===== config.mk =====
export PLATFORM = asap7
export DESIGN_NAME = hamming_dec_engine
export DESIGN_NICKNAME = d
export VERILOG_FILES = /design/src/rtl/hamming_dec_engine.sv
export SDC_FILE = /design/constraint.sdc
export NUM_CORES = 1
export LEC_CHECK = 0
export BUFFER_PORTS_ARGS = -buffer_cell BUFx2_ASAP7_75t_R
export CAP_MARGIN = 10
export CORE_UTILIZATION = 40
export CORNER = BC
export CTS_CLUSTER_DIAMETER = 30
export DETAILED_ROUTE_END_ITERATION = 7
export PLACE_DENSITY = 0.65
export RECOVER_POWER = 25
export SLEW_MARGIN = 40
export SYNTH_ARGS = -nofsm -noshare
export SYNTH_HDL_FRONTEND = slang
export SYNTH_SLANG_ARGS = --single-unit

===== constraint.sdc =====
# times in ps, capacitances in fF
create_clock -name clk -period 370 [get_ports clk]
set_clock_uncertainty 10 [all_clocks]
set_input_delay 18.5 -clock clk [delete_from_list [all_inputs] [get_ports clk]]
set_output_delay 18.5 -clock clk [all_outputs]
set_load 0.5 [all_outputs]

===== src/rtl/hamming_dec_engine.sv =====
// hamming_dec_engine: memory-side SECDED decoder. Walks N_WORDS little-endian
// 16-bit codewords starting at SRC_BASE, corrects/flags each one, and writes
// {d[7:0]} and {F, 3'b000, d[10:8]} back starting at DST_BASE.
module hamming_dec_engine #(
  parameter  int W          = 8,
  parameter  int byte_count = 256,
  parameter  int N_WORDS    = 15,
  parameter  int SRC_BASE   = 64,
  parameter  int DST_BASE   = 94,
  localparam int AW         = $clog2(byte_count)
) (
  input  logic          clk,
  input  logic          reset_n,
  input  logic          start,
  input  logic [W-1:0]  data_out,
  output logic [AW-1:0] raddr,
  output logic [AW-1:0] waddr,
  output logic [W-1:0]  data_in,
  output logic          write_en,
  output logic          busy,
  output logic          done,
  output logic [3:0]    err1_cnt,
  output logic [3:0]    err2_cnt
);

  typedef enum logic [2:0] {IDLE, RD_LO, RD_HI, WR_LO, WR_HI, DONE} state_t;

  state_t        r_state, w_next;
  logic [AW-1:0] r_idx;
  logic [7:0]    r_lo;
  logic [7:0]    r_res_lo, r_res_hi;
  logic [3:0]    r_err1, r_err2;

  logic [15:0]   w_cw, w_fix;
  logic [3:0]    w_syn;
  logic          w_pe;
  logic [1:0]    w_flag;
  logic [10:0]   w_data;
  logic [AW-1:0] w_off, w_src_lo, w_dst_lo;
  logic          w_last;

  // Word offset and wrapped source/destination addresses (modulo byte_count)
  assign w_off    = r_idx + r_idx;
  assign w_src_lo = AW'(SRC_BASE) + w_off;
  assign w_dst_lo = AW'(DST_BASE) + w_off;
  assign w_last   = (r_idx == AW'(N_WORDS - 1));

  assign err1_cnt = r_err1;
  assign err2_cnt = r_err2;

  // SECDED decode of the captured low byte and the live high byte
  always_comb begin
    w_cw  = {data_out, r_lo};
    w_syn = '0;
    for (int unsigned k = 1; k < 16; k++) begin
      if (w_cw[k]) w_syn = w_syn ^ 4'(k);
    end
    w_pe   = ^w_cw;
    w_fix  = w_cw;
    w_flag = 2'b00;
    if (w_syn != '0 && w_pe) begin
      w_fix[w_syn] = ~w_cw[w_syn];
      w_flag       = 2'b01;
    end else if (w_syn == '0 && w_pe) begin
      w_flag = 2'b01;
    end else if (w_syn != '0 && !w_pe) begin
      w_flag = 2'b10;
    end
    w_data = {w_fix[15:9], w_fix[7:5], w_fix[3]};
  end

  // State register
  always_ff @(posedge clk or negedge reset_n) begin
    if (!reset_n) r_state <= IDLE;
    else          r_state <= w_next;
  end

  // Next-state and state-decoded memory/status outputs
  always_comb begin
    w_next   = r_state;
    raddr    = '0;
    waddr    = '0;
    data_in  = '0;
    write_en = 1'b0;
    busy     = 1'b0;
    done     = 1'b0;
    case (r_state)
      IDLE:  if (start) w_next = RD_LO;
      RD_LO: begin
        raddr  = w_src_lo;
        busy   = 1'b1;
        w_next = RD_HI;
      end
      RD_HI: begin
        raddr  = w_src_lo + AW'(1);
        busy   = 1'b1;
        w_next = WR_LO;
      end
      WR_LO: begin
        waddr    = w_dst_lo;
        data_in  = r_res_lo;
        write_en = 1'b1;
        busy     = 1'b1;
        w_next   = WR_HI;
      end
      WR_HI: begin
        waddr    = w_dst_lo + AW'(1);
        data_in  = r_res_hi;
        write_en = 1'b1;
        busy     = 1'b1;
        w_next   = w_last ? DONE : RD_LO;
      end
      DONE: begin
        done   = 1'b1;
        w_next = IDLE;
      end
      default: w_next = IDLE;
    endcase
  end

  // Datapath: byte capture, result registers, word index, error counters
  always_ff @(posedge clk or negedge reset_n) begin
    if (!reset_n) begin
      r_idx    <= '0;
      r_lo     <= '0;
      r_res_lo <= '0;
      r_res_hi <= '0;
      r_err1   <= '0;
      r_err2   <= '0;
    end else begin
      case (r_state)
        IDLE: if (start) begin
          r_idx  <= '0;
          r_err1 <= '0;
          r_err2 <= '0;
        end
        RD_LO: r_lo <= data_out;
        RD_HI: begin
          r_res_lo <= w_data[7:0];
          r_res_hi <= {w_flag, 3'b000, w_data[10:8]};
        end
        WR_HI: begin
          if (r_res_hi[7:6] == 2'b01) r_err1 <= r_err1 + 4'd1;
          if (r_res_hi[7:6] == 2'b10) r_err2 <= r_err2 + 4'd1;
          if (!w_last) r_idx <= r_idx + AW'(1);
        end
        default: ;
      endcase
    end
  end

endmodule

==> results of run 1 <==
==> synthesized netlist by cell type <==
library cell	count
DFFASRHQNx1_ASAP7_75t_R	40
NOR2x1_ASAP7_75t_R	30
OR3x1_ASAP7_75t_R	28
OA21x2_ASAP7_75t_R	23
AND2x2_ASAP7_75t_R	22
NAND2x1_ASAP7_75t_R	22
AO21x1_ASAP7_75t_R	21
INVx1_ASAP7_75t_R	21
XNOR2x2_ASAP7_75t_R	19
BUFx2_ASAP7_75t_R	14
OR2x2_ASAP7_75t_R	14
AND3x1_ASAP7_75t_R	13
AOI22x1_ASAP7_75t_R	12
XNOR2x1_ASAP7_75t_R	9
XOR2x2_ASAP7_75t_R	8
OAI22x1_ASAP7_75t_R	6
AOI21x1_ASAP7_75t_R	5
AND4x1_ASAP7_75t_R	3
BUFx6f_ASAP7_75t_R	3
OAI21x1_ASAP7_75t_R	3
AO22x1_ASAP7_75t_R	2
AOI211x1_ASAP7_75t_R	2
OR4x1_ASAP7_75t_R	2
AND3x2_ASAP7_75t_R	1
AO221x1_ASAP7_75t_R	1
AO32x1_ASAP7_75t_R	1
INVx2_ASAP7_75t_R	1
NOR3x1_ASAP7_75t_R	1
OA211x2_ASAP7_75t_R	1
OA31x2_ASAP7_75t_R	1
OR5x1_ASAP7_75t_R	1
TIEHIx1_ASAP7_75t_R	1
XOR2x1_ASAP7_75t_R	1
==> per-layer routing <==
| metal | wire length (um) | part of all wire, % | global-route usage (%) |
|---|---|---|---|
| M3 | 449 | 51 | 13.9 |
| M2 | 350 | 40 | 16.0 |
| M5 | 16 | 1.8 | 1.27 |
| M4 | 66 | 7.5 | 1.80 |
| M6 | 0 | 0 | 0 |
| M7 | 0 | 0 | 0 |
==> logic make-up (layout without fill, tap and decap cells) <==
| group | count (synthesis) | count (layout) | synth area share, % |
|---|---|---|---|
| AO/OA/AOI/OAI | 78 | 78 | 20.0 |
| XOR/XNOR | 37 | 37 | 13.6 |
| buffers and inverters | 39 | 92 | 5.43 |
| flip-flops | 40 | 40 | 33.8 |
| other | 1 | 40 | 0.0975 |
| AND/OR/NAND/NOR | 137 | 137 | 27.1 |
==> through the flow <==
stage | std cells | hold slack, ps | util (%) | instance area (um^2)
after floorplan | 371 | -8.40 | - | 46.6
after global placement | 477 | 26.9 | 47.0 | 50.8
after detailed placement | 477 | 27.4 | 47.0 | 50.8
after CTS | 498 | 0.437 | 48.4 | 52.3
after global routing | 500 | 0.386 | 48.5 | 52.4
final | 500 | -3.46 | 48.5 | 52.4
==> final cells by class <==
cell class | count | share of cell area (%)
clock buffers | 5 | 0.695
clock inverters | 2 | 0.278
inverters | 22 | 1.86
multi-input cells | 252 | 51.9
flip-flops and latches | 40 | 28.9
well taps | 76 | 4.23
tie cells | 40 | 3.34
repair buffers | 63 | 8.81
==> flip-flops by register name (all words and copies together), names as in the netlist <==
register,count
err1_cnt,4
r_lo,8
err2_cnt,4
r_res_lo,8
r_state,3
r_idx,8
r_res_hi,5
==> final timing paths <==
check / start / end / slack, ps / cells after the start
setup / recovery: r_state[2] / raddr[6] / 72 / 7
hold / removal: reset_n / r_idx[2] / -3 / 2
setup reg to reg: r_lo[7] / r_res_lo[6] / 82 / 8
hold reg to reg: err2_cnt[3] / err2_cnt[3] / 42 / 2
max in group asynchronous: reset_n / r_res_lo[6] / 320 / 2
min in group clk: data_out[5] / r_lo[5] / 1 / 3
==> what timing repair did <==
action,4_1_cts,5_1_grt
hold buffers,14,2
setup buffers,0,0
endpoints found under the hold margin,51,2
==> cell usage in the layout, fill, tap and decap left out, types with 2 or more instances in the layout <==
cell type | synthesis | routed
XOR2x2_ASAP7_75t_R | 8 | 8
INVx3_ASAP7_75t_R | 0 | 2
TIEHIx1_ASAP7_75t_R | 1 | 40
OR4x1_ASAP7_75t_R | 2 | 2
AND3x1_ASAP7_75t_R | 13 | 13
AND4x1_ASAP7_75t_R | 3 | 3
BUFx3_ASAP7_75t_R | 0 | 2
AO21x1_ASAP7_75t_R | 21 | 21
DFFASRHQNx1_ASAP7_75t_R | 40 | 40
BUFx2_ASAP7_75t_R | 14 | 66
INVx1_ASAP7_75t_R | 21 | 21
OAI22x1_ASAP7_75t_R | 6 | 6
OR2x2_ASAP7_75t_R | 14 | 14
XNOR2x2_ASAP7_75t_R | 19 | 19
AO22x1_ASAP7_75t_R | 2 | 2
OAI21x1_ASAP7_75t_R | 3 | 3
XNOR2x1_ASAP7_75t_R | 9 | 9
AOI22x1_ASAP7_75t_R | 12 | 12
AOI21x1_ASAP7_75t_R | 5 | 5
AND2x2_ASAP7_75t_R | 22 | 22
OR3x1_ASAP7_75t_R | 28 | 28
OA21x2_ASAP7_75t_R | 23 | 23
AOI211x1_ASAP7_75t_R | 2 | 2
NAND2x1_ASAP7_75t_R | 22 | 22
NOR2x1_ASAP7_75t_R | 30 | 30
==> impl_metrics.xml, run 1 <==
<?xml version="1.0" encoding="UTF-8"?>
<metrics>
  <group name="cts">
    <metric name="cts.htree.levels" unit="">2</metric>
    <metric name="clk-insertion-delay-late" unit="ps">41</metric>
    <metric name="tritoncts" unit="">done</metric>
    <metric name="max-clock-path-buffers" unit="">2</metric>
    <metric name="cts.root.buffer_cell" unit="">BUFx2_ASAP7_75t_R</metric>
    <metric name="clk_transition_reported_paths" unit="ps">30</metric>
    <metric name="numCtsBuffers" unit="">5</metric>
    <metric name="clock_sinks" unit="">40</metric>
    <metric name="post_cts_resize_count" unit="">0</metric>
  </group>
  <group name="floorplanning">
    <metric name="dieWidth" unit="um">12.6</metric>
    <metric name="top_level_port_count" unit="">46</metric>
    <metric name="design.die.area" unit="um^2">158</metric>
    <metric name="die-height" unit="um">12.6</metric>
    <metric name="design.core.area" unit="um^2">108</metric>
    <metric name="initial_utilization" unit="%">41.5</metric>
    <metric name="std_cell_rows" unit="">38</metric>
  </group>
  <group name="finish">
    <metric name="ff_latch_area" unit="um^2">15.2</metric>
    <metric name="filler_cell_count" unit="">580</metric>
    <metric name="antenna-diode-count" unit="">0</metric>
    <metric name="layout-area-overhead-vs-synth" unit="%">16.9</metric>
    <metric name="post_route_cells_drive_above_1_share" unit="%">37.7</metric>
    <metric name="multi_input_gate_area" unit="um^2">27.2</metric>
    <metric name="finish.net_count" unit="">435</metric>
  </group>
  <group name="grt">
    <metric name="global_route_wire_length_before_repair" unit="um">1440</metric>
    <metric name="grt-ovfl-total" unit="">0</metric>
    <metric name="number_of_global_route_vias_before_repair" unit="">2954</metric>
    <metric name="grtUsageTotal" unit="%">6.79</metric>
    <metric name="grt_start_max_net_pins" unit="">41</metric>
  </group>
  <group name="sta">
    <metric name="tightest_slew" unit="ps">140</metric>
    <metric name="max_freq" unit="MHz">3350</metric>
    <metric name="layout_min_cycle_time" unit="ps">298</metric>
    <metric name="final.setup.worst_slack" unit="ps">71.6</metric>
    <metric name="finalCritPeriodShare" unit="%">80.6</metric>
    <metric name="setup_violating_endpoint_count_in_the_final_report" unit="">0</metric>
    <metric name="fin_setup_tns" unit="ps">0</metric>
    <metric name="worst_hold_slack" unit="ps">-3.46</metric>
    <metric name="report.final.slew_viol_count" unit="">0</metric>
    <metric name="grt_setup_unrepaired" unit="">false</metric>
    <metric name="timing_hold_violations_final" unit="">4</metric>
    <metric name="headroom_to_the_max_slew_limit" unit="%">56.1</metric>
  </group>
  <group name="drt">
    <metric name="drtIter0Drc" unit="">71</metric>
    <metric name="drt-total-wl" unit="um">883</metric>
    <metric name="num_vias" unit="">3254</metric>
    <metric name="antenna_left" unit="">0</metric>
    <metric name="dr.pass1.iters" unit="">4</metric>
    <metric name="drt-vias-per-instance" unit="">6.51</metric>
    <metric name="drc" unit="">0</metric>
    <metric name="post_drt_wl_per_cell" unit="um">1.77</metric>
  </group>
  <group name="logic_synthesis">
    <metric name="synth_sequential_area_ratio" unit="%">33.8</metric>
    <metric name="synth_cell_types" unit="">33</metric>
    <metric name="yosys-top-cells-area" unit="">DFFASRHQNx1_ASAP7_75t_R 34%, XNOR2x2_ASAP7_75t_R 6.8%, NOR2x1_ASAP7_75t_R 5.9%, OR3x1_ASAP7_75t_R 5.5%, OA21x2_ASAP7_75t_R 5.2%</metric>
    <metric name="post_synth_instance_area" unit="um^2">44.8</metric>
    <metric name="synth_top_area_cell" unit="">DFFASRHQNx1_ASAP7_75t_R</metric>
    <metric name="ys_ff_latch" unit="">40</metric>
    <metric name="postSynthCellCount" unit="">332</metric>
    <metric name="syn_avg_cell_area" unit="um^2">0.135</metric>
    <metric name="netlist.area_leader.share" unit="%">33.8</metric>
    <metric name="synth.yosys.warnings" unit="">1</metric>
  </group>
  <group name="worst_setup_path">
    <metric name="path_cells" unit="">INVx1, OR3x1, INVx1, NOR2x1, INVx1, AND2x2, BUFx2</metric>
    <metric name="crit_required" unit="ps">342</metric>
    <metric name="max_stage_delay" unit="ps">62</metric>
    <metric name="setup.worst_path.end_class" unit="">output port</metric>
    <metric name="critPathArrivalTime" unit="ps">270</metric>
    <metric name="cp_slowest_cell" unit="">DFFASRHQNx1_ASAP7_75t_R</metric>
    <metric name="critical_path.max_fanout" unit="">9</metric>
    <metric name="cp.buffers_inverters" unit="">4</metric>
    <metric name="crit_family" unit="">simple AND/OR/NAND/NOR gates</metric>
    <metric name="path_common_cell" unit="">INVx1_ASAP7_75t_R</metric>
    <metric name="path_class" unit="">register to output port</metric>
    <metric name="crit_path_start_kind" unit="">register</metric>
  </group>
  <group name="min_path">
    <metric name="hold_class" unit="">primary input to async pin</metric>
  </group>
  <group name="placement">
    <metric name="hpwlAfterDp" unit="um">683</metric>
    <metric name="finalWeightedCongestion" unit="">0.549</metric>
    <metric name="post-place-ws" unit="ps">86.5</metric>
    <metric name="buffer_ports.inserted" unit="">45</metric>
  </group>
  <group name="run_status">
    <metric name="violations" unit="">hold timing</metric>
    <metric name="outcome" unit="">finished, violations left</metric>
  </group>
  <group name="run">
    <metric name="max_cap_viol_count" unit="">0</metric>
  </group>
</metrics>
Power of run 1 is not shown: default switching activity piles up to over one toggle a cycle in this logic, so the estimate is an artifact.
==> inputs of run 2 (changes only) <==
--- a/config.mk
+++ b/config.mk
@@ -5,13 +5,14 @@
 export SDC_FILE = /design/constraint.sdc
 export NUM_CORES = 1
 export LEC_CHECK = 0
+export ABC_AREA = 1
 export BUFFER_PORTS_ARGS = -buffer_cell BUFx2_ASAP7_75t_R
 export CAP_MARGIN = 10
 export CORE_UTILIZATION = 40
 export CORNER = BC
 export CTS_CLUSTER_DIAMETER = 30
 export DETAILED_ROUTE_END_ITERATION = 7
-export PLACE_DENSITY = 0.65
+export PLACE_DENSITY = 0.66
 export RECOVER_POWER = 25
 export SLEW_MARGIN = 40
 export SYNTH_ARGS = -nofsm -noshare
==> constraint.sdc (replaced) <==
# times in ps, capacitances in fF
create_clock -name clk -period 255 [get_ports clk]
set_clock_uncertainty 10 [all_clocks]
set_input_delay 12.75 -clock clk [delete_from_list [all_inputs] [get_ports clk]]
set_output_delay 12.75 -clock clk [all_outputs]
set_load 0.5 [all_outputs]
==> impl_metrics.xml, run 2 <==
<?xml version="1.0" encoding="UTF-8"?>
<metrics>
  <group name="logic_synthesis">
    <metric name="synth_sequential_area_ratio" unit="%">31.8</metric>
    <metric name="post_synth_instance_area" unit="um^2">47.7</metric>
    <metric name="synth_cell_types" unit="">30</metric>
    <metric name="ys_ff_latch" unit="">40</metric>
    <metric name="postSynthCellCount" unit="">357</metric>
    <metric name="synth-main-ff-cell" unit="">DFFASRHQNx1_ASAP7_75t_R</metric>
    <metric name="synth_top_area_cell" unit="">DFFASRHQNx1_ASAP7_75t_R</metric>
    <metric name="syn_avg_cell_area" unit="um^2">0.134</metric>
    <metric name="yosys-top-cells-area" unit="">DFFASRHQNx1_ASAP7_75t_R 32%, XOR2x2_ASAP7_75t_R 8.7%, AO21x1_ASAP7_75t_R 7.7%, NOR2x1_ASAP7_75t_R 7.2%, NOR3x2_ASAP7_75t_R 6.1%</metric>
    <metric name="synth.top_cells.by_count" unit="">54 x INVx1_ASAP7_75t_R, 42 x AO21x1_ASAP7_75t_R, 40 x DFFASRHQNx1_ASAP7_75t_R</metric>
    <metric name="synthMostInstantiatedCell" unit="">INVx1_ASAP7_75t_R</metric>
    <metric name="ys_async_sr_fraction" unit="%">100</metric>
    <metric name="netlist.area_leader.share" unit="%">31.8</metric>
    <metric name="synth.yosys.warnings" unit="">1</metric>
  </group>
  <group name="sta">
    <metric name="worst_hold_slack" unit="ps">1.31</metric>
    <metric name="report.final.slew_viol_count" unit="">0</metric>
    <metric name="headroom_to_the_max_slew_limit" unit="%">72.0</metric>
    <metric name="final.setup.worst_slack" unit="ps">-28.8</metric>
    <metric name="grt_setup_unrepaired" unit="">true</metric>
    <metric name="finalCritPeriodShare" unit="%">111</metric>
    <metric name="tightest_slew" unit="ps">89.7</metric>
    <metric name="layout_min_cycle_time" unit="ps">284</metric>
    <metric name="setup_violating_endpoint_count_in_the_final_report" unit="">12</metric>
    <metric name="max_freq" unit="MHz">3520</metric>
    <metric name="timing_hold_violations_final" unit="">0</metric>
  </group>
  <group name="floorplanning">
    <metric name="top_level_port_count" unit="">46</metric>
    <metric name="dieWidth" unit="um">12.9</metric>
    <metric name="std_cell_rows" unit="">40</metric>
    <metric name="design.core.area" unit="um^2">117</metric>
    <metric name="die-height" unit="um">12.9</metric>
    <metric name="design.die.area" unit="um^2">167</metric>
    <metric name="initial_utilization" unit="%">40.7</metric>
  </group>
  <group name="cts">
    <metric name="numCtsBuffers" unit="">5</metric>
    <metric name="clock_sinks" unit="">40</metric>
    <metric name="cts.htree.levels" unit="">2</metric>
    <metric name="clk_transition_reported_paths" unit="ps">20</metric>
    <metric name="max-clock-path-buffers" unit="">2</metric>
    <metric name="cts.root.buffer_cell" unit="">BUFx4_ASAP7_75t_R</metric>
    <metric name="tritoncts" unit="">done</metric>
    <metric name="clk-insertion-delay-late" unit="ps">43</metric>
  </group>
  <group name="pwr">
    <metric name="worst_ir_drop_vdd" unit="mV">9.24</metric>
    <metric name="finalPower" unit="W">0.00108</metric>
    <metric name="cellLeakagePower" unit="nW">36.7</metric>
    <metric name="power.density_cell_area" unit="nW/um^2">17200</metric>
  </group>
  <group name="worst_setup_path">
    <metric name="critPathArrivalTime" unit="ps">303</metric>
    <metric name="crit_required" unit="ps">275</metric>
    <metric name="reg2reg_from" unit="">r_lo[7]</metric>
    <metric name="crit-reg2reg-capture" unit="">r_res_lo[0]</metric>
    <metric name="path_cells" unit="">XOR2x1, XOR2x2, XOR2x2, NAND2x2, NAND2x2, NOR2x1, OAI21x1, NAND3x1, NAND2x2, BUFx6f, NOR3x1, OAI21x1</metric>
    <metric name="setup.worst_path.end_class" unit="">register</metric>
    <metric name="path_common_cell" unit="">NAND2x2_ASAP7_75t_R</metric>
    <metric name="path_class" unit="">register to register</metric>
    <metric name="cp_slowest_cell" unit="">DFFASRHQNx1_ASAP7_75t_R</metric>
    <metric name="max_stage_delay" unit="ps">55</metric>
    <metric name="r2r.worst_path.cells" unit="">12</metric>
    <metric name="reg2reg_setup_slack" unit="ps">-29</metric>
    <metric name="critical_path.max_fanout" unit="">6</metric>
    <metric name="crit_path_start_kind" unit="">register</metric>
  </group>
  <group name="grt">
    <metric name="global_route_wire_length_before_repair" unit="um">1590</metric>
    <metric name="number_of_global_route_vias_before_repair" unit="">3440</metric>
    <metric name="grt_start_max_net_pins" unit="">25</metric>
    <metric name="grtUsageTotal" unit="%">7.28</metric>
    <metric name="grt-ovfl-total" unit="">0</metric>
  </group>
  <group name="finish">
    <metric name="post_route_cells_drive_above_1_share" unit="%">39.0</metric>
    <metric name="filler_cell_count" unit="">622</metric>
    <metric name="finish.net_count" unit="">535</metric>
    <metric name="layout_commonest_cell" unit="">BUFx2_ASAP7_75t_R</metric>
    <metric name="antenna-diode-count" unit="">0</metric>
    <metric name="ff_latch_area" unit="um^2">15.2</metric>
    <metric name="final_cell_mix" unit="">66 x BUFx2_ASAP7_75t_R, 57 x BUFx3_ASAP7_75t_R, 52 x INVx1_ASAP7_75t_R, 42 x AO21x1_ASAP7_75t_R</metric>
    <metric name="multi_input_gate_area" unit="um^2">29.1</metric>
    <metric name="largest_registers" unit="">r_idx x8, r_lo x8, r_res_lo x8</metric>
    <metric name="layout-area-overhead-vs-synth" unit="%">31.2</metric>
  </group>
  <group name="drt">
    <metric name="antenna_left" unit="">0</metric>
    <metric name="post_drt_wl_per_cell" unit="um">1.55</metric>
    <metric name="drtIter0Drc" unit="">56</metric>
    <metric name="num_vias" unit="">3496</metric>
    <metric name="drt-vias-per-instance" unit="">5.78</metric>
    <metric name="drc" unit="">0</metric>
    <metric name="drt-total-wl" unit="um">935</metric>
    <metric name="dr.pass1.iters" unit="">3</metric>
  </group>
  <group name="min_path">
    <metric name="hold_class" unit="">primary input to register</metric>
    <metric name="hold-path-endpoint" unit="">r_lo[4]</metric>
    <metric name="hold_start" unit="">data_out[4]</metric>
    <metric name="worst_hold_path.num_cells" unit="">4</metric>
  </group>
  <group name="placement">
    <metric name="hpwlAfterDp" unit="um">762</metric>
    <metric name="finalWeightedCongestion" unit="">0.521</metric>
    <metric name="buffer_ports.inserted" unit="">45</metric>
  </group>
  <group name="run_status">
    <metric name="outcome" unit="">finished, violations left</metric>
    <metric name="violations" unit="">setup timing</metric>
  </group>
  <group name="run">
    <metric name="max_cap_viol_count" unit="">0</metric>
  </group>
</metrics>
==> run 2: changes by cell type in the layout (fill, tap and decap cells not counted), moves of 19 or more <==
cell,delta
AO21x1_ASAP7_75t_R,+21
OR3x1_ASAP7_75t_R,-28
OA21x2_ASAP7_75t_R,-19
BUFx3_ASAP7_75t_R,+55
OAI21x1_ASAP7_75t_R,+19
INVx1_ASAP7_75t_R,+31
==> run 2: layout make-up <==
class,count,share of cell area [%]
Inverter,54,3.82
Tap cell,80,3.73
Tie cell,40,2.80
Multi-Input combinational cell,251,46.4
Timing Repair Buffer,132,17.7
Clock inverter,3,0.419
Sequential cell,40,24.2
Clock buffer,5,0.815
==> run 2: cells by family (layout without fill, tap and decap cells) <==
logic type / after synthesis / count (layout) / synth area share, %
other cells: 1 / 40 / 0.0917
flops: 40 / 40 / 31.8
simple gates: 130 / 130 / 30.4
buf+inv: 65 / 194 / 7.58
xor+xnor: 32 / 32 / 10.8
compound gates: 89 / 89 / 19.3
==> run 2: worst max-delay path: cells and delay by family (launching register included) <==
family	cells	cell delay, ps
DFF	1	55
AOI/OAI and AO/OA	2	22
and+or+nand+nor	6	74
xor gates and xnor gates	3	85
buffers and inverters	1	20
==> run 2: stage by stage <==
step / area [um^2] / setup TNS [ps] / cells / util (%) / setup WS [ps]
final: 62.6 / -309 / 605 / 53.4 / -28.8
after global routing: 62.6 / -407 / 605 / 53.4 / -37.7
after CTS: 62.3 / -302 / 603 / 53.2 / -27.6
after detailed placement: 59.1 / -355 / 566 / 50.4 / -32.4
after global placement: 59.1 / -333 / 566 / 50.4 / -30.3
after floorplan: 49.4 / -405 / 396 / - / -38.8
==> run 2: report_power, final <==
part / switching [W] / internal (W)
logic: 0.000348 / 0.000303
registers: 0.0000270 / 0.000254
clock network: 0.0000919 / 0.0000551
total: 0.000467 / 0.000613
==> run 2: worst max-delay path by stage <==
| stage | to | from | depth (start not counted) |
|---|---|---|---|
| global route | r_res_lo[0] | r_lo[7] | 12 |
| detailed placement | r_res_lo[0] | r_lo[3] | 12 |
| floorplan | r_res_hi[2] | r_lo[7] | 12 |
| CTS | r_res_lo[2] | r_lo[7] | 11 |
| finish | r_res_lo[0] | r_lo[7] | 12 |
| global placement | r_res_lo[0] | r_lo[3] | 12 |
==> run 2: routing by layer <==
metal	part of all wire [%]	track usage, %	wire (um)
M2	36	15.1	334
M3	55	16.7	518
M4	6.8	1.97	64
M5	1.7	1.27	16
M6	0	0	0
M7	0	0	0
==> run 2: timing repair <==
item / in CTS / in global routing
resized for setup: 5 / 1
endpoints found under the setup margin: 19 / 17
endpoints found under the hold margin: 56 / 0
setup buffers: 8 / 2
pin swaps: 7 / 0
hold buffers: 21 / 0
Power figures use the tool's default switching activity.
==> inputs of run 3 (changes only) <==
--- a/config.mk
+++ b/config.mk
@@ -12,6 +12,7 @@
 export CORNER = BC
 export CTS_CLUSTER_DIAMETER = 30
 export DETAILED_ROUTE_END_ITERATION = 7
+export MAX_ROUTING_LAYER = M5
 export PLACE_DENSITY = 0.66
 export RECOVER_POWER = 25
 export SLEW_MARGIN = 40
==> constraint.sdc (replaced) <==
# times in ps, capacitances in fF
create_clock -name clk -period 255 [get_ports clk]
set_clock_uncertainty 10 [all_clocks]
set_input_delay 38.25 -clock clk [delete_from_list [all_inputs] [get_ports clk]]
set_output_delay 38.25 -clock clk [all_outputs]
set_load 0.5 [all_outputs]
==> impl_metrics.xml, run 3 (synthesized netlist as in run 2, its figures left out) <==
<?xml version="1.0" encoding="UTF-8"?>
<metrics>
  <group name="sta">
    <metric name="timing_hold_violations_final" unit="">0</metric>
    <metric name="setup_violating_endpoint_count_in_the_final_report" unit="">12</metric>
    <metric name="report.final.slew_viol_count" unit="">0</metric>
    <metric name="headroom_to_the_max_slew_limit" unit="%">56.0</metric>
    <metric name="final.setup.worst_slack" unit="ps">-28.7</metric>
    <metric name="finalCritPeriodShare" unit="%">111</metric>
    <metric name="tightest_slew" unit="ps">141</metric>
    <metric name="max_freq" unit="MHz">3520</metric>
    <metric name="grt_setup_unrepaired" unit="">true</metric>
    <metric name="layout_min_cycle_time" unit="ps">284</metric>
  </group>
  <group name="placement">
    <metric name="post-place-ws" unit="ps">-29.2</metric>
    <metric name="finalWeightedCongestion" unit="">0.538</metric>
    <metric name="hpwlAfterDp" unit="um">781</metric>
    <metric name="placed_cells" unit="">574</metric>
    <metric name="buffer_ports.inserted" unit="">45</metric>
  </group>
  <group name="pwr">
    <metric name="power.switching" unit="W">0.000465</metric>
    <metric name="finalPower" unit="W">0.00108</metric>
    <metric name="power.share.clock" unit="%">13.4</metric>
    <metric name="share_comb_of_total_power" unit="%">60.4</metric>
    <metric name="worst_ir_drop_vdd" unit="mV">7.74</metric>
    <metric name="intPower" unit="W">0.000610</metric>
    <metric name="power_switching_share" unit="%">43.2</metric>
    <metric name="share_seq_of_total_power" unit="%">26.2</metric>
    <metric name="power.density_cell_area" unit="nW/um^2">17000</metric>
    <metric name="cellLeakagePower" unit="nW">38.8</metric>
  </group>
  <group name="cts">
    <metric name="numCtsBuffers" unit="">5</metric>
    <metric name="max-clock-path-buffers" unit="">2</metric>
    <metric name="clock_sinks" unit="">40</metric>
    <metric name="clk_transition_reported_paths" unit="ps">20</metric>
    <metric name="cts.root.buffer_cell" unit="">BUFx4_ASAP7_75t_R</metric>
    <metric name="hold_buf_cts" unit="">0</metric>
    <metric name="cts.htree.levels" unit="">2</metric>
    <metric name="clk-insertion-delay-late" unit="ps">43</metric>
    <metric name="tritoncts" unit="">done</metric>
  </group>
  <group name="drt">
    <metric name="post_drt_wl_per_cell" unit="um">1.60</metric>
    <metric name="dr.pass1.iters" unit="">2</metric>
    <metric name="antenna_left" unit="">0</metric>
    <metric name="drt-vias-per-instance" unit="">5.87</metric>
    <metric name="num_vias" unit="">3519</metric>
    <metric name="drtIter0Drc" unit="">48</metric>
    <metric name="drt-total-wl" unit="um">959</metric>
    <metric name="drc" unit="">0</metric>
  </group>
  <group name="run_status">
    <metric name="outcome" unit="">finished, violations left</metric>
    <metric name="violations" unit="">setup timing</metric>
  </group>
  <group name="min_path">
    <metric name="hold_class" unit="">primary input to async pin</metric>
  </group>
  <group name="floorplanning">
    <metric name="dieWidth" unit="um">12.9</metric>
    <metric name="std_cell_rows" unit="">40</metric>
    <metric name="design.core.area" unit="um^2">117</metric>
    <metric name="die-height" unit="um">12.9</metric>
    <metric name="top_level_port_count" unit="">46</metric>
    <metric name="initial_utilization" unit="%">40.7</metric>
    <metric name="design.die.area" unit="um^2">167</metric>
  </group>
  <group name="finish">
    <metric name="layout_commonest_cell" unit="">BUFx3_ASAP7_75t_R</metric>
    <metric name="antenna-diode-count" unit="">0</metric>
    <metric name="layout-area-overhead-vs-synth" unit="%">32.2</metric>
    <metric name="finish.net_count" unit="">529</metric>
    <metric name="post_route_cells_drive_above_1_share" unit="%">39.7</metric>
    <metric name="layout.core_utilization" unit="%">53.8</metric>
    <metric name="final_cell_mix" unit="">70 x BUFx3_ASAP7_75t_R, 50 x INVx1_ASAP7_75t_R, 45 x BUFx2_ASAP7_75t_R, 42 x AO21x1_ASAP7_75t_R</metric>
    <metric name="largest_registers" unit="">r_idx x8, r_lo x8, r_res_lo x8</metric>
    <metric name="finalNonFillerCells" unit="">599</metric>
  </group>
  <group name="worst_setup_path">
    <metric name="crit_required" unit="ps">274</metric>
    <metric name="critPathArrivalTime" unit="ps">302</metric>
    <metric name="setup.worst_path.end_class" unit="">register</metric>
    <metric name="crit_path_start_kind" unit="">register</metric>
    <metric name="r2r.worst_path.cells" unit="">12</metric>
    <metric name="path_class" unit="">register to register</metric>
    <metric name="critical_path.max_fanout" unit="">6</metric>
  </group>
  <group name="grt">
    <metric name="grt_start_max_net_pins" unit="">41</metric>
    <metric name="grt-ovfl-total" unit="">0</metric>
    <metric name="grtUsageTotal" unit="%">9.65</metric>
    <metric name="number_of_global_route_vias_before_repair" unit="">3540</metric>
    <metric name="global_route_wire_length_before_repair" unit="um">1610</metric>
  </group>
  <group name="run">
    <metric name="max_cap_viol_count" unit="">0</metric>
  </group>
</metrics>
==> run 3: final timing paths <==
kind,start,to,slack [ps]
min in group clk,start,r_state[0],10
worst max-delay path,r_lo[5],r_res_hi[2],-29
worst min-delay path,reset_n,r_idx[6],10
max in group asynchronous,reset_n,r_lo[5],198
worst min register to register,r_idx[7],r_idx[7],33
worst max register to register,r_lo[5],r_res_hi[2],-29
==> run 3: area by class of cell <==
| class | count | area, um^2 |
|---|---|---|
| fillers | 650 | 54.1 |
| multi-input cells | 251 | 29.6 |
| flip-flops and latches | 40 | 15.2 |
| repair buffers | 126 | 11.0 |
| inverters | 54 | 2.42 |
| well taps | 80 | 2.33 |
| tie cells | 40 | 1.75 |
| clock buffers | 5 | 0.510 |
| clock inverters | 3 | 0.262 |
==> run 3: per-stage QoR <==
stage	setup TNS [ps]	hold slack (ps)	area, um^2
floorplan	-405	11.3	49.4
global placement	-269	32.2	59.8
detailed placement	-322	32.9	59.8
CTS	-305	9.66	62.3
global route	-406	9.95	63.1
finish	-311	9.91	63.1
==> run 3: timing repair <==
item	in CTS	in global routing
endpoints found under the setup margin	30	26
pin swaps	6	4
hold endpoints to repair	0	0
setup buffers	12	5
resized for setup	14	6
==> run 3: power groups by stage <==
stage               clock network [W]  logic (W)  registers, W
floorplan                           0   0.000483      0.000287
global placement                    0   0.000640      0.000287
detailed placement                  0   0.000646      0.000288
CTS                          0.000148   0.000652      0.000282
global route                 0.000154   0.000680      0.000285
finish                       0.000144   0.000650      0.000282
==> run 3: routing by layer <==
layer	GRT usage (%)	vias to the layer above	part of all wire (%)	wire length (um)
M1	-	1428	-	-
M2	15.2	1955	36	343
M3	17.2	120	56	533
M4	1.76	16	6.7	64
M5	1.32	0	1.8	17
M6	-	0	0	0
M7	-	-	0	0
==> run 3: critical path: stages, from the launching register on <==
cell                     delay [ps]
DFFASRHQNx1_ASAP7_75t_R          51
XOR2x1_ASAP7_75t_R               25
XOR2x2_ASAP7_75t_R               32
XOR2x2_ASAP7_75t_R               25
NAND2x2_ASAP7_75t_R              13
BUFx3_ASAP7_75t_R                16
AOI21x1_ASAP7_75t_R              10
NAND2x1_ASAP7_75t_R              14
NAND3x1_ASAP7_75t_R               9
OAI21x1_ASAP7_75t_R              15
BUFx6f_ASAP7_75t_R               22
NOR3x2_ASAP7_75t_R               13
OAI21x1_ASAP7_75t_R              10
